[config.mk]
export PLATFORM = ihp-sg13g2
export DESIGN_NAME = timingskew_calibrator
export DESIGN_NICKNAME = d
export VERILOG_FILES = /design/src/rtl/timingskew_calibrator_pkg.sv /design/src/rtl/timingskew_sync.sv /design/src/rtl/timingskew_calibrator.sv
export SDC_FILE = /design/constraint.sdc
export NUM_CORES = 1
export LEC_CHECK = 0
export BUFFER_PORTS_ARGS = -buffer_cell sg13g2_buf_2
export CORE_MARGIN = 20
export CORE_UTILIZATION = 45
export DETAILED_ROUTE_END_ITERATION = 12
export GPL_TIMING_DRIVEN = 0
export PLACE_DENSITY = 0.73
export SETUP_SLACK_MARGIN = 0.4
export SYNTH_ARGS = -nofsm -noshare
export SYNTH_HDL_FRONTEND = slang
export SYNTH_SLANG_ARGS = --single-unit
[constraint.sdc]
create_clock -name CELCLK -period 3.2 [get_ports CELCLK]
set_input_delay 0.16 -clock CELCLK [delete_from_list [all_inputs] [get_ports CELCLK]]
set_output_delay 0.16 -clock CELCLK [all_outputs]
set_load 0.1 [all_outputs]
[src/rtl/timingskew_calibrator_pkg.sv]
// Shared definitions for the skew-cell calibrator: FSM states, code width,
// power-on code and a small helper for the successive-approximation search.
package timingskew_cal_pkg;

    // Width of the trim code driven into the skew cell
    localparam int CODE_W = 5;

    // Code presented to the skew cell out of reset
    localparam logic [CODE_W-1:0] POR_CODE = 5'h00;

    // Index of the most significant code bit, where every search begins
    localparam logic [2:0] MSB_IDX = 3'd4;

    // Calibration sequencer states
    typedef enum logic [2:0] {
        IDLE    = 3'd0,
        SETBIT  = 3'd1,
        SETTLE  = 3'd2,
        PULSE   = 3'd3,
        MEASURE = 3'd4,
        JUDGE   = 3'd5,
        DONE    = 3'd6
    } cal_state_t;

    // One-hot mask selecting the code bit currently under trial
    function automatic logic [CODE_W-1:0] bit_mask(input logic [2:0] idx);
        logic [CODE_W-1:0] one;
        one      = '0;
        one[0]   = 1'b1;
        bit_mask = one << idx;
    endfunction

endpackage

[src/rtl/timingskew_sync.sv]
// Multi-flop synchronizer bringing the asynchronous skew cell output into the
// calibration clock domain. Stage 0 samples the raw input; the last stage is
// the only one the rest of the design may look at.
module timingskew_sync #(
    parameter int STAGES = 2
) (
    input  logic clk,
    input  logic rst_n,
    input  logic d,
    output logic q
);

    logic [STAGES-1:0] sync_reg;

    generate
        for (genvar gi = 0; gi < STAGES; gi++) begin : g_stage
            if (gi == 0) begin : g_first
                // First stage samples the asynchronous input directly
                always_ff @(posedge clk or negedge rst_n) begin
                    if (!rst_n) begin
                        sync_reg[gi] <= 1'b0;
                    end else begin
                        sync_reg[gi] <= d;
                    end
                end
            end else begin : g_chain
                // Later stages give the first stage time to resolve metastability
                always_ff @(posedge clk or negedge rst_n) begin
                    if (!rst_n) begin
                        sync_reg[gi] <= 1'b0;
                    end else begin
                        sync_reg[gi] <= sync_reg[gi-1];
                    end
                end
            end
        end
    endgenerate

    assign q = sync_reg[STAGES-1];

endmodule

[src/rtl/timingskew_calibrator.sv]
// SAR calibrator for the rise-edge programmable skew cell. For each code bit,
// MSB first, it tentatively sets the bit, lets the cell settle, launches a
// rising test edge and counts CELCLK cycles until the cell's delayed edge
// comes back. A bit is kept only if the measured count does not exceed the
// programmed target, so the final code is the largest delay within target.
module timingskew_calibrator
    import timingskew_cal_pkg::*;
#(
    parameter int CNT_W       = 8,
    parameter int SETTLE_CYC  = 4,
    parameter int SYNC_STAGES = 2,
    parameter int TIMEOUT     = 255
) (
    input  logic             CELCLK,
    input  logic             CELRSTB,
    input  logic             CELV,
    input  logic             CELG,
    input  logic             CELSUB,
    input  logic             start,
    input  logic [CNT_W-1:0] target_cnt,
    input  logic             skew_out,
    output logic             cal_in,
    output logic [4:0]       factory_timingskew,
    output logic             busy,
    output logic             done,
    output logic             timeout_err,
    output logic [CNT_W-1:0] meas_cnt
);

    localparam logic [CNT_W-1:0] TIMEOUT_C     = CNT_W'(TIMEOUT);
    localparam logic [CNT_W-1:0] TIMEOUT_LAST  = CNT_W'(TIMEOUT - 1);
    localparam logic [CNT_W-1:0] SETTLE_LAST   = CNT_W'(SETTLE_CYC - 1);

    // Supply, ground and substrate pins are physical only
    logic unused_pins;
    assign unused_pins = CELV ^ CELG ^ CELSUB;

    cal_state_t        state_reg,  state_next;
    logic [CODE_W-1:0] code_reg,   code_next;
    logic [2:0]        idx_reg,    idx_next;
    logic [CNT_W-1:0]  cnt_reg,    cnt_next;
    logic [CNT_W-1:0]  settle_reg, settle_next;
    logic [CNT_W-1:0]  meas_reg,   meas_next;
    logic              cal_in_reg, cal_in_next;
    logic              done_reg,   done_next;
    logic              terr_reg,   terr_next;
    logic              armed_reg;
    logic [CNT_W-1:0]  cnt_inc;
    logic [CNT_W-1:0]  settle_inc;
    logic [CODE_W-1:0] cur_mask;
    logic              ss_out;

    // Returned edge from the skew cell, brought into the CELCLK domain
    timingskew_sync #(
        .STAGES (SYNC_STAGES)
    ) u_sync (
        .clk   (CELCLK),
        .rst_n (CELRSTB),
        .d     (skew_out),
        .q     (ss_out)
    );

    assign cur_mask = bit_mask(idx_reg);

    // Saturating increments so neither counter can wrap past TIMEOUT
    always_comb begin
        cnt_inc    = cnt_reg;
        settle_inc = settle_reg;
        if (cnt_reg != TIMEOUT_C) begin
            cnt_inc = cnt_reg + 1'b1;
        end
        if (settle_reg != TIMEOUT_C) begin
            settle_inc = settle_reg + 1'b1;
        end
    end

    // Sequencer next-state and datapath updates
    always_comb begin
        state_next  = state_reg;
        code_next   = code_reg;
        idx_next    = idx_reg;
        cnt_next    = cnt_reg;
        settle_next = settle_reg;
        meas_next   = meas_reg;
        cal_in_next = cal_in_reg;
        done_next   = done_reg;
        terr_next   = terr_reg;

        case (state_reg)
            IDLE: begin
                // armed_reg keeps a start coinciding with reset release out
                if (start && armed_reg) begin
                    code_next  = POR_CODE;
                    idx_next   = MSB_IDX;
                    done_next  = 1'b0;
                    terr_next  = 1'b0;
                    state_next = SETBIT;
                end
            end

            SETBIT: begin
                code_next   = code_reg | cur_mask;
                settle_next = '0;
                state_next  = SETTLE;
            end

            SETTLE: begin
                cal_in_next = 1'b0;
                settle_next = settle_inc;
                if (!ss_out && (settle_reg >= SETTLE_LAST)) begin
                    state_next = PULSE;
                end else if (ss_out && (settle_reg >= TIMEOUT_LAST)) begin
                    // Cell never released its output: count the trial as too slow
                    meas_next  = TIMEOUT_C;
                    terr_next  = 1'b1;
                    state_next = JUDGE;
                end
            end

            PULSE: begin
                cal_in_next = 1'b1;
                cnt_next    = '0;
                state_next  = MEASURE;
            end

            MEASURE: begin
                cnt_next = cnt_inc;
                if (ss_out) begin
                    meas_next  = cnt_inc;
                    state_next = JUDGE;
                end else if (cnt_inc == TIMEOUT_C) begin
                    meas_next  = TIMEOUT_C;
                    terr_next  = 1'b1;
                    state_next = JUDGE;
                end
            end

            JUDGE: begin
                if (meas_reg > target_cnt) begin
                    code_next = code_reg & ~cur_mask;
                end
                cal_in_next = 1'b0;
                if (idx_reg == 3'd0) begin
                    state_next = DONE;
                end else begin
                    idx_next   = idx_reg - 3'd1;
                    state_next = SETBIT;
                end
            end

            DONE: begin
                done_next  = 1'b1;
                state_next = IDLE;
            end

            default: begin
                state_next = IDLE;
            end
        endcase
    end

    // Sequencer state and datapath registers
    always_ff @(posedge CELCLK or negedge CELRSTB) begin
        if (!CELRSTB) begin
            state_reg  <= IDLE;
            code_reg   <= POR_CODE;
            idx_reg    <= MSB_IDX;
            cnt_reg    <= '0;
            settle_reg <= '0;
            meas_reg   <= '0;
            cal_in_reg <= 1'b0;
            done_reg   <= 1'b0;
            terr_reg   <= 1'b0;
        end else begin
            state_reg  <= state_next;
            code_reg   <= code_next;
            idx_reg    <= idx_next;
            cnt_reg    <= cnt_next;
            settle_reg <= settle_next;
            meas_reg   <= meas_next;
            cal_in_reg <= cal_in_next;
            done_reg   <= done_next;
            terr_reg   <= terr_next;
        end
    end

    // Goes high on the first clock after reset release; gates start acceptance
    always_ff @(posedge CELCLK or negedge CELRSTB) begin
        if (!CELRSTB) begin
            armed_reg <= 1'b0;
        end else begin
            armed_reg <= 1'b1;
        end
    end

    assign cal_in             = cal_in_reg;
    assign factory_timingskew = code_reg;
    assign busy               = (state_reg != IDLE);
    assign done               = done_reg;
    assign timeout_err        = terr_reg;
    assign meas_cnt           = meas_reg;

endmodule

==> results of run 1 <==
power breakdown:
group	total, uW	switching (uW)	internal, uW
combinational	926	680	246
clock	232	122	110
sequential	972	76.0	896
logic make-up after synthesis:
logic type / count (synthesis)
compound gates: 85
xor+xnor: 3
buf+inv: 27
flops: 41
mux: 3
other cells: 1
simple gates: 123
per-layer routing:
metal / part of all wire / track usage / vias to the layer above
Metal1: - / - / 1160
Metal5: 0.0018 / 0 / -
Metal3: 0.47 / 0.1006 / 65
Metal4: 0.043 / 0.0004895 / 3
Metal2: 0.49 / 0.1456 / 1001
area by class of cell:
| type | count | area (um^2) |
|---|---|---|
| buffer | 11 | 117.9 |
| clock buffer | 9 | 130.6 |
| clock inverter | 7 | 38.10 |
| fill | 502 | 3930 |
| inverter | 16 | 87.09 |
| multi-input combinational | 214 | 2018 |
| sequential | 41 | 2009 |
| tie | 1 | 7.258 |
| timing repair buffer | 49 | 415.5 |
metrics by stage:
step                instance area, um^2  hold WS, ns  utilization  worst slack, ns
finish                             4823       0.1983       0.5510            1.697
global route                       4823       0.2028       0.5510            1.599
CTS                                4806      0.01109       0.5491            1.721
detailed placement                 4638       0.1886       0.5299            1.764
global placement                   4492       0.1843       0.5133            1.936
floorplan                          4238       0.1836            -            1.980
worst reg2reg max path: stages (launching register included):
cell      delay, ns
dfrbpq_1       0.24
nor2b_1        0.15
buf_2          0.11
buf_1          0.18
nand2_2        0.09
buf_1          0.16
o21ai_1        0.08
a22oi_1        0.11
buf_2          0.15
a22oi_1        0.11
what timing repair did:
action,4_1_cts,5_1_grt
hold buffers,0,1
gates resized for setup,0,0
endpoints found under the setup margin,0,0
hold endpoints to repair,0,1
worst min-delay path by stage:
| stage | from | depth (start not counted) | slack, ns | end |
|---|---|---|---|---|
| after floorplan | u_sync.sync_reg[0]$_DFF_PN0_ | 0 | 0.18 | u_sync.q$_DFF_PN0_ |
| after CTS | skew_out | 1 | 0.01 | u_sync.sync_reg[0]$_DFF_PN0_ |
| final | u_sync.sync_reg[0]$_DFF_PN0_ | 0 | 0.20 | u_sync.q$_DFF_PN0_ |
| after detailed placement | u_sync.sync_reg[0]$_DFF_PN0_ | 0 | 0.19 | u_sync.q$_DFF_PN0_ |
| after global placement | u_sync.sync_reg[0]$_DFF_PN0_ | 0 | 0.18 | u_sync.q$_DFF_PN0_ |
| after global routing | start | 5 | 0.20 | state_reg[0]$_DFFE_PN0P_ |
cell usage in the layout, fill, tap and decap left out, types with 7 or more instances in the layout:
master / Yosys / final
nor2_1: 18 / 18
a21oi_1: 19 / 19
inv_1: 16 / 23
buf_2: 4 / 32
nand2_1: 27 / 27
nor3_1: 11 / 11
nor2b_1: 7 / 7
buf_4: 2 / 11
nand3_1: 13 / 13
and2_1: 9 / 9
a22oi_1: 20 / 20
o21ai_1: 41 / 41
dfrbpq_1: 41 / 41
nand2b_1: 16 / 16
buf_1: 4 / 24
==> results.txt, run 1 <==
Outcome -> finished, final reports clean
Die Y -> 137.1 um
Sink Count -> 41
Port Buf Inserts -> 28
Share of layout cells above drive strength 1 -> 0.1437
Inserted Clock Buffers -> 9
Std-Cell Rows -> 24
CTS Buffer Depth -> 2
Power per cell area -> 441.7 nW/um^2
Initial antenna violation count -> 0
Largest cells by area after synthesis -> dfrbpq_1 (47%), o21ai_1 (8.8%), a22oi_1 (5.1%)
Area grow syn2layout -> 13.78%
Required time of the worst setup path -> 3.29 ns
Flop2flop setup slack -> 1.70 ns
Layout Cells excl Fill -> 348
GR Overflow Total -> 0
Register area share after synthesis -> 0.4740
CP cell instances -> nor2b_1 > buf_2 > buf_1 > nand2_2 > buf_1 > o21ai_1 > a22oi_1 > buf_2 > a22oi_1
Drt drc -> 0
Syn_nets -> 298
ANT nets after route -> 0
Unrepaired setup endpoints after global routing -> false
Layout Nets -> 358
Die area -> 18780 um^2
Crit path buf inv count -> 4
First drt pass iteration count -> 4
Vias per cell -> 6.405
Slew headroom -> 0.8390
Max-fanout violation count -> 0
Wire length on Metal2 -> 4.017 mm
Max-slew violations -> 0
# Taps -> 0
Worst skew pair latency -> 0.22 ns
Crit path arrival time -> 1.60 ns
Final hold vios -> 0
CTS Root Cell -> buf_4
Largest family of logic cells by synthesized area -> simple AND/OR/NAND/NOR gates
Power, Total -> 2130 uW
Total GRT Usage -> 0.06035
Synth Register Bits -> 41
Pin count of the biggest net entering global routing -> 9
Vias in the first global route -> 2211
HP Class -> reg -> reg
Slew of the pin with the lowest slew margin -> 0.4037 ns
CP Depth -> 9
Critical path type -> reg -> reg
Slowest cell on crit path -> dfrbpq_1
Top cell type's share of synthesized area -> 0.4740
Post-CTS Setup Bufs -> 0
Final worst path period need -> 1.503 ns
Diodes inserted -> 0
Post-synthesis mux area share -> 0.01327
Worst VDD drop -> 4.399 mV
Setup Skew -> 0.006005 ns
Crit path capture -> meas_cnt[0]$_DFFE_PN0P_
CTS tree -> done
Horiz. Die Dim -> 137.1 um
CP Launch Type -> flip-flop
Initial drt markers -> 141
Ys Warns -> 1
CTS H-tree depth -> 3
Commonest cells in the synthesized netlist -> dfrbpq_1 (41), o21ai_1 (41), nand2_1 (27), a22oi_1 (20), a21oi_1 (19)
Synthesized area -> 4238 um^2
Cell taking the most area after synthesis -> dfrbpq_1
Global-route wire length before repair -> 13.21 mm
Setup violators final -> 0
Worst-path clk slew -> 0.05 ns
Compound-Gate Fraction of Synth Area -> 0.1959
CP endpoint kind -> flip-flop
DR WL Metal4 -> 350 um
Core Area -> 8753 um^2
I/O pins -> 32
Reg-to-reg endpoint -> meas_cnt[0]$_DFFE_PN0P_
Post-synthesis instance total -> 283
R2R cell count -> 9
Routed wire length -> 8.206 mm
Initial Utilization -> 0.4842
XOR/XNOR Fraction of Synth Area -> 0.01028
WL Metal3 -> 3.822 mm
Setup TNS Final -> 0 ns
RR Startpoint -> state_reg[2]$_DFFE_PN0P_
Distinct cells, synth -> 31
Worst path top cell family by delay -> buffers and inverters
CP Launch Point -> state_reg[2]$_DFFE_PN0P_
Placed Cells -> 331
Mapped Avg Cell Area -> 14.98 um^2
Worst-path fanout max -> 8
Simple-Gate Fraction of Synth Area -> 0.2565
Leakage -> 0.2670 uW
WL per Instance -> 23.58 um
Dpl hpwl -> 6.161 mm
GPL Wtd Cong -> 0.5145
Peak per-stage delay on the critical path -> 0.24 ns
F_max -> 665.4 MHz
Max-Cap Viols -> 0
Via count -> 2229
Top FF cell, synth -> dfrbpq_1
Period utilization -> 0.4696
(Power assumes the default switching activity.)
==> run 2: changes to the inputs <==
--- a/config.mk
+++ b/config.mk
@@ -10,7 +10,7 @@
 export CORE_UTILIZATION = 45
 export DETAILED_ROUTE_END_ITERATION = 12
 export GPL_TIMING_DRIVEN = 0
-export PLACE_DENSITY = 0.73
+export PLACE_DENSITY = 0.75
 export SETUP_SLACK_MARGIN = 0.4
 export SYNTH_ARGS = -nofsm -noshare
 export SYNTH_HDL_FRONTEND = slang
==> constraint.sdc (replaced) <==
create_clock -name CELCLK -period 1.3 [get_ports CELCLK]
set_input_delay 0.065 -clock CELCLK [delete_from_list [all_inputs] [get_ports CELCLK]]
set_output_delay 0.065 -clock CELCLK [all_outputs]
set_load 0.1 [all_outputs]
==> run 2 against run 1 <==
The run now ends with setup timing unresolved. First-iteration DRC count rose by 69%. Power increased to 2.9 times the previous value. Routed wire length is 32% higher. Critical endpoint is now meas_cnt[5]$_DFFE_PN0P_. Largest cell class unchanged. Largest power group is now combinational cells. Highest routed layer unchanged.
==> results.txt, run 2 (synthesis gave the netlist of run 1 again) <==
Drt drc -> 0
First drt pass iteration count -> 4
Final hold vios -> 0
Most frequent cells in the layout -> buf_1 (51), buf_2 (47), o21ai_1 (41)
GPL Wtd Cong -> 0.5095
CTS Root Cell -> buf_4
Max-fanout violation count -> 0
Initial drt markers -> 238
Setup Skew -> 0.008221 ns
Slew of the pin with the lowest slew margin -> 0.2365 ns
CP endpoint kind -> flip-flop
Critical path type -> reg -> reg
WL per Instance -> 26.33 um
Leakage -> 0.2340 uW
Failing checks -> setup timing
Pin count of the biggest net entering global routing -> 9
F_max -> 742.2 MHz
Initial antenna violation count -> 0
Die area -> 18780 um^2
Initial Utilization -> 0.4842
Period utilization -> 1.036
Setup ws final -> -0.04740 ns
GR Overflow Total -> 0
HP Class -> in -> reg
Required time of the worst setup path -> 1.40 ns
CTS Buffer Depth -> 2
Max-Cap Viols -> 0
Worst-path clk slew -> 0.05 ns
Sink Count -> 41
Final worst path period need -> 1.347 ns
Unrepaired setup endpoints after global routing -> true
Setup violators final -> 8
Setup TNS Final -> -0.3169 ns
CTS tree -> done
Layout Nets -> 421
Crit path arrival time -> 1.45 ns
CP Launch Type -> flip-flop
# Taps -> 0
Hold Slack -> 0.1195 ns
Worst VDD drop -> 8.049 mV
Via count -> 2748
Outcome -> complete, but fails checks
Slew headroom -> 0.9057
Vias per cell -> 6.686
Die Y -> 137.1 um
Vias in the first global route -> 2495
Global-route wire length before repair -> 16.05 mm
Flop2flop setup slack -> -0.05 ns
WL Metal3 -> 4.319 mm
FF+latch area -> 2041 um^2
Inserted Clock Buffers -> 9
Share of layout cells above drive strength 1 -> 0.3382
Port Buf Inserts -> 28
Worst skew pair latency -> 0.23 ns
Dpl hpwl -> 6.113 mm
Worst-path fanout max -> 8
Layout Cells excl Fill -> 411
Routed wire length -> 10.82 mm
Diodes inserted -> 0
Std-Cell Rows -> 24
Power per cell area -> 1054 nW/um^2
Placed Cells -> 330
ANT nets after route -> 0
CTS H-tree depth -> 3
Max-slew violations -> 0
Area of the multi-input gates -> 2166 um^2
I/O pins -> 32
Total GRT Usage -> 0.07454
Fill cells -> 376
DR WL Metal4 -> 1.200 mm
Area grow syn2layout -> 39.21%
Most common cell after layout, fill and taps aside -> buf_1
Wire length on Metal2 -> 5.300 mm
Horiz. Die Dim -> 137.1 um
Core Area -> 8753 um^2
run 2: cell count changes in the layout (fill, tap and decap cells not counted), moves of 6 or more:
cell,delta
buf_8,+10
dfrbpq_1,-18
nor2_1,-6
a21oi_2,+6
buf_1,+27
buf_2,+15
nand2_2,+10
nor2_2,+6
buf_4,+6
dfrbpq_2,+18
nand2_1,-10
a21oi_1,-6
run 2: metrics by stage:
step                      total power, uW  area [um^2]  setup slack, ns  utilization
final                                6222         5900         -0.04740       0.6741
after global routing                 6475         5900          -0.1135       0.6741
after CTS                            5936         5657           0.1027       0.6464
after detailed placement             4733         4670          -0.1427       0.5336
after global placement               4630         4532          0.08425       0.5178
after floorplan                      4170         4278           0.2174            -
run 2: layout make-up:
class,instances,area share
timing repair buffer,112,0.2134
multi-input combinational,214,0.3672
inverter,16,0.01722
sequential,41,0.3459
clock buffer,9,0.02214
tie,1,0.001230
clock inverter,7,0.006458
buffer,11,0.02645
run 2: repair_timing:
action                                 4_1_cts  5_1_grt
hold buffers                                 1        0
setup buffers                               51       13
endpoints found under the hold margin        1        0
gates resized for setup                     70       30
setup endpoints to repair                   39       38
pin swaps                                   30       25
run 2: worst max-delay path, cell delays in order, from the launching register on:
cell      delay [ns]
dfrbpq_1        0.20
buf_8           0.08
buf_16          0.06
and4_2          0.18
nand4_1         0.18
o21ai_1         0.13
a22oi_1         0.17
buf_4           0.13
a22oi_1         0.08
run 2: where the power goes:
| part | total [uW] | switching (uW) | internal [uW] |
|---|---|---|---|
| logic | 3180 | 1970 | 1200 |
| registers | 2450 | 211 | 2240 |
| clock network | 595 | 324 | 271 |
| total | 6220 | 2510 | 3710 |
run 2: path summary, 6_finish.rpt:
kind,depth (start not counted),endpoint,from
hold reg to reg,0,u_sync.q$_DFF_PN0_,u_sync.sync_reg[0]$_DFF_PN0_
min in group asynchronous,2,cnt_reg[6]$_DFFE_PN0P_,CELRSTB
setup / recovery,8,meas_cnt[5]$_DFFE_PN0P_,cnt_reg[0]$_DFFE_PN0P_
hold / removal,5,state_reg[0]$_DFFE_PN0P_,start
setup reg to reg,8,meas_cnt[5]$_DFFE_PN0P_,cnt_reg[0]$_DFFE_PN0P_
max in group asynchronous,4,meas_cnt[3]$_DFFE_PN0P_,CELRSTB
run 2: routing by layer:
metal | vias to the layer above | track usage | part of all wire
Metal3 | 201 | 0.1024 | 0.40
Metal4 | 4 | 0.005629 | 0.11
Metal5 | - | 0 | 0.00018
Metal2 | 1256 | 0.2039 | 0.49
Metal1 | 1287 | - | -
==> run 3: changes to the inputs <==
--- a/config.mk
+++ b/config.mk
@@ -10,7 +10,7 @@
 export CORE_UTILIZATION = 45
 export DETAILED_ROUTE_END_ITERATION = 12
 export GPL_TIMING_DRIVEN = 0
-export PLACE_DENSITY = 0.75
+export PLACE_DENSITY = 0.73
 export SETUP_SLACK_MARGIN = 0.4
 export SYNTH_ARGS = -nofsm -noshare
 export SYNTH_HDL_FRONTEND = slang
==> constraint.sdc (replaced) <==
create_clock -name CELCLK -period 1.7 [get_ports CELCLK]
set_input_delay 0.085 -clock CELCLK [delete_from_list [all_inputs] [get_ports CELCLK]]
set_output_delay 0.085 -clock CELCLK [all_outputs]
set_load 0.1 [all_outputs]
==> run 3 against run 2 <==
Critical path type unchanged. Routed wire length shrank 21%. The flow now finishes without violations. Cell count fell by 12%. Design area is 15% lower. Register-to-register slack better by 0.47 ns. Highest routed layer unchanged. Non-clock buffer count decreased by 50. Power shrank 34%.
==> results.txt, run 3 (synthesis gave the netlist of run 1 again) <==
HP Class -> in -> reg
Worst path top cell family by delay -> buffers and inverters
Port Buf Inserts -> 28
First drt pass iteration count -> 4
Power, Total -> 4104 uW
Diodes inserted -> 0
Initial antenna violation count -> 0
GPL Wtd Cong -> 0.5145
CP Launch Type -> flip-flop
CP endpoint kind -> flip-flop
Top cell by count, worst path -> a22oi_1
Flop2flop setup slack -> 0.42 ns
Leakage -> 0.2585 uW
Vias per cell -> 6.465
I/O pins -> 32
Pin count of the biggest net entering global routing -> 9
Most frequent cells in the layout -> o21ai_1 (41), dfrbpq_1 (39), buf_2 (35)
Setup violators final -> 0
Critical path type -> reg -> reg
Worst-path fanout max -> 8
Unrepaired setup endpoints after global routing -> true
WL per Instance -> 23.59 um
Slowest cell on crit path -> dfrbpq_1
Max-Cap Viols -> 0
Die area -> 18780 um^2
Placed Cells -> 331
RR Startpoint -> state_reg[0]$_DFFE_PN0P_
Crit path buf inv count -> 3
Inserted Clock Buffers -> 9
Setup Skew -> 0.005809 ns
Slew of the pin with the lowest slew margin -> 0.2700 ns
GR Overflow Total -> 0
Max-fanout violation count -> 0
Wire length on Metal2 -> 4.180 mm
Most common cell after layout, fill and taps aside -> o21ai_1
Worst skew pair latency -> 0.23 ns
Setup TNS Final -> 0 ns
F_max -> 784.1 MHz
Layout Nets -> 371
Core Area -> 8753 um^2
Final hold vios -> 0
Power per cell area -> 821.1 nW/um^2
Outcome -> finished, final reports clean
DR WL Metal4 -> 388 um
Reg-to-reg endpoint -> meas_cnt[0]$_DFFE_PN0P_
Period utilization -> 0.7502
CTS H-tree depth -> 3
CP Depth -> 8
HP Start -> start
Max-slew violations -> 0
Slew headroom -> 0.8923
Layout Cells excl Fill -> 361
Crit path arrival time -> 1.37 ns
Top Layer Used -> Metal5
Drt drc -> 0
Routed wire length -> 8.517 mm
Sink Count -> 41
CTS Buffer Depth -> 2
Horiz. Die Dim -> 137.1 um
Pre-CTS WS -> 0.2641 ns
Die Y -> 137.1 um
Placed Area -> 4638 um^2
Std-Cell Rows -> 24
ANT nets after route -> 0
Required time of the worst setup path -> 1.80 ns
CTS tree -> done
CP cell instances -> buf_2 > buf_1 > nor2_1 > nand2_2 > o21ai_1 > a22oi_1 > buf_4 > a22oi_1
Fill cells -> 493
Via count -> 2334
Setup ws final -> 0.4246 ns
Share of layout cells above drive strength 1 -> 0.1828
WL Metal3 -> 3.935 mm
Worst hold endpoint -> state_reg[0]$_DFFE_PN0P_
Area grow syn2layout -> 17.94%
Peak per-stage delay on the critical path -> 0.20 ns
Worst Hold Path Cells -> 5
Worst VDD drop -> 5.793 mV
CTS Root Cell -> buf_4
Final worst path period need -> 1.275 ns
Dpl hpwl -> 6.161 mm
Fin area -> 4999 um^2
Initial Utilization -> 0.4842
Worst-path clk slew -> 0.05 ns
Total GRT Usage -> 0.06103
Initial drt markers -> 159
Vias in the first global route -> 2244
# Taps -> 0
R2R cell count -> 8
Global-route wire length before repair -> 13.40 mm
==> run 3: worst max-delay path by stage <==
stage	startpoint	end	slack (ns)
floorplan	meas_cnt[5]$_DFFE_PN0P_	factory_timingskew[0]$_DFFE_PN0P_	0.48
global placement	settle_reg[2]$_DFFE_PN0P_	settle_reg[2]$_DFFE_PN0P_	0.44
detailed placement	state_reg[2]$_DFFE_PN0P_	meas_cnt[3]$_DFFE_PN0P_	0.26
CTS	state_reg[2]$_DFFE_PN0P_	meas_cnt[0]$_DFFE_PN0P_	0.39
global route	state_reg[0]$_DFFE_PN0P_	settle_reg[1]$_DFFE_PN0P_	0.36
finish	state_reg[0]$_DFFE_PN0P_	meas_cnt[0]$_DFFE_PN0P_	0.42
==> run 3: layout make-up <==
type / instances / area (um^2) / share of cell area
Clock buffer: 9 / 130.6 / 0.02613
Timing Repair Buffer: 62 / 555.2 / 0.1111
Sequential cell: 41 / 2012 / 0.4025
Inverter: 16 / 88.91 / 0.01779
Tie cell: 1 / 7.258 / 0.001452
Multi-Input combinational cell: 214 / 2043 / 0.4087
Clock inverter: 7 / 38.10 / 0.007623
Buffer: 11 / 123.4 / 0.02468
==> run 3: worst register-to-register path: stages, from the launching register on <==
cell and delay (ns):
dfrbpq_1 0.20, buf_2 0.09, buf_1 0.14, nor2_1 0.16
nand2_2 0.10, o21ai_1 0.12, a22oi_1 0.10, buf_4 0.12
a22oi_1 0.10
==> run 3: report_power, final <==
part	internal (uW)	switching [uW]	total (uW)
registers	1690	148	1840
clock network	207	227	435
logic	534	1300	1830
==> run 3: routing by layer <==
| metal | track usage | vias to the layer above |
|---|---|---|
| Metal5 | 0 | - |
| Metal2 | 0.1478 | 1058 |
| Metal1 | - | 1185 |
| Metal3 | 0.1013 | 88 |
| Metal4 | 0.0004895 | 3 |
==> run 3: timing repair <==
item	in CTS	in global routing
setup buffers	9	4
pin swaps	3	1
gates resized for setup	6	12
endpoints found under the setup margin	19	24
hold endpoints to repair	1	0
gates cloned	0	0
hold buffers	1	0
==> run 3: per-stage QoR <==
step	hold slack (ns)	util
floorplan	0.1172	-
global placement	0.1773	0.5133
detailed placement	0.1766	0.5299
CTS	0.1208	0.5614
global route	0.1278	0.5711
finish	0.1402	0.5711
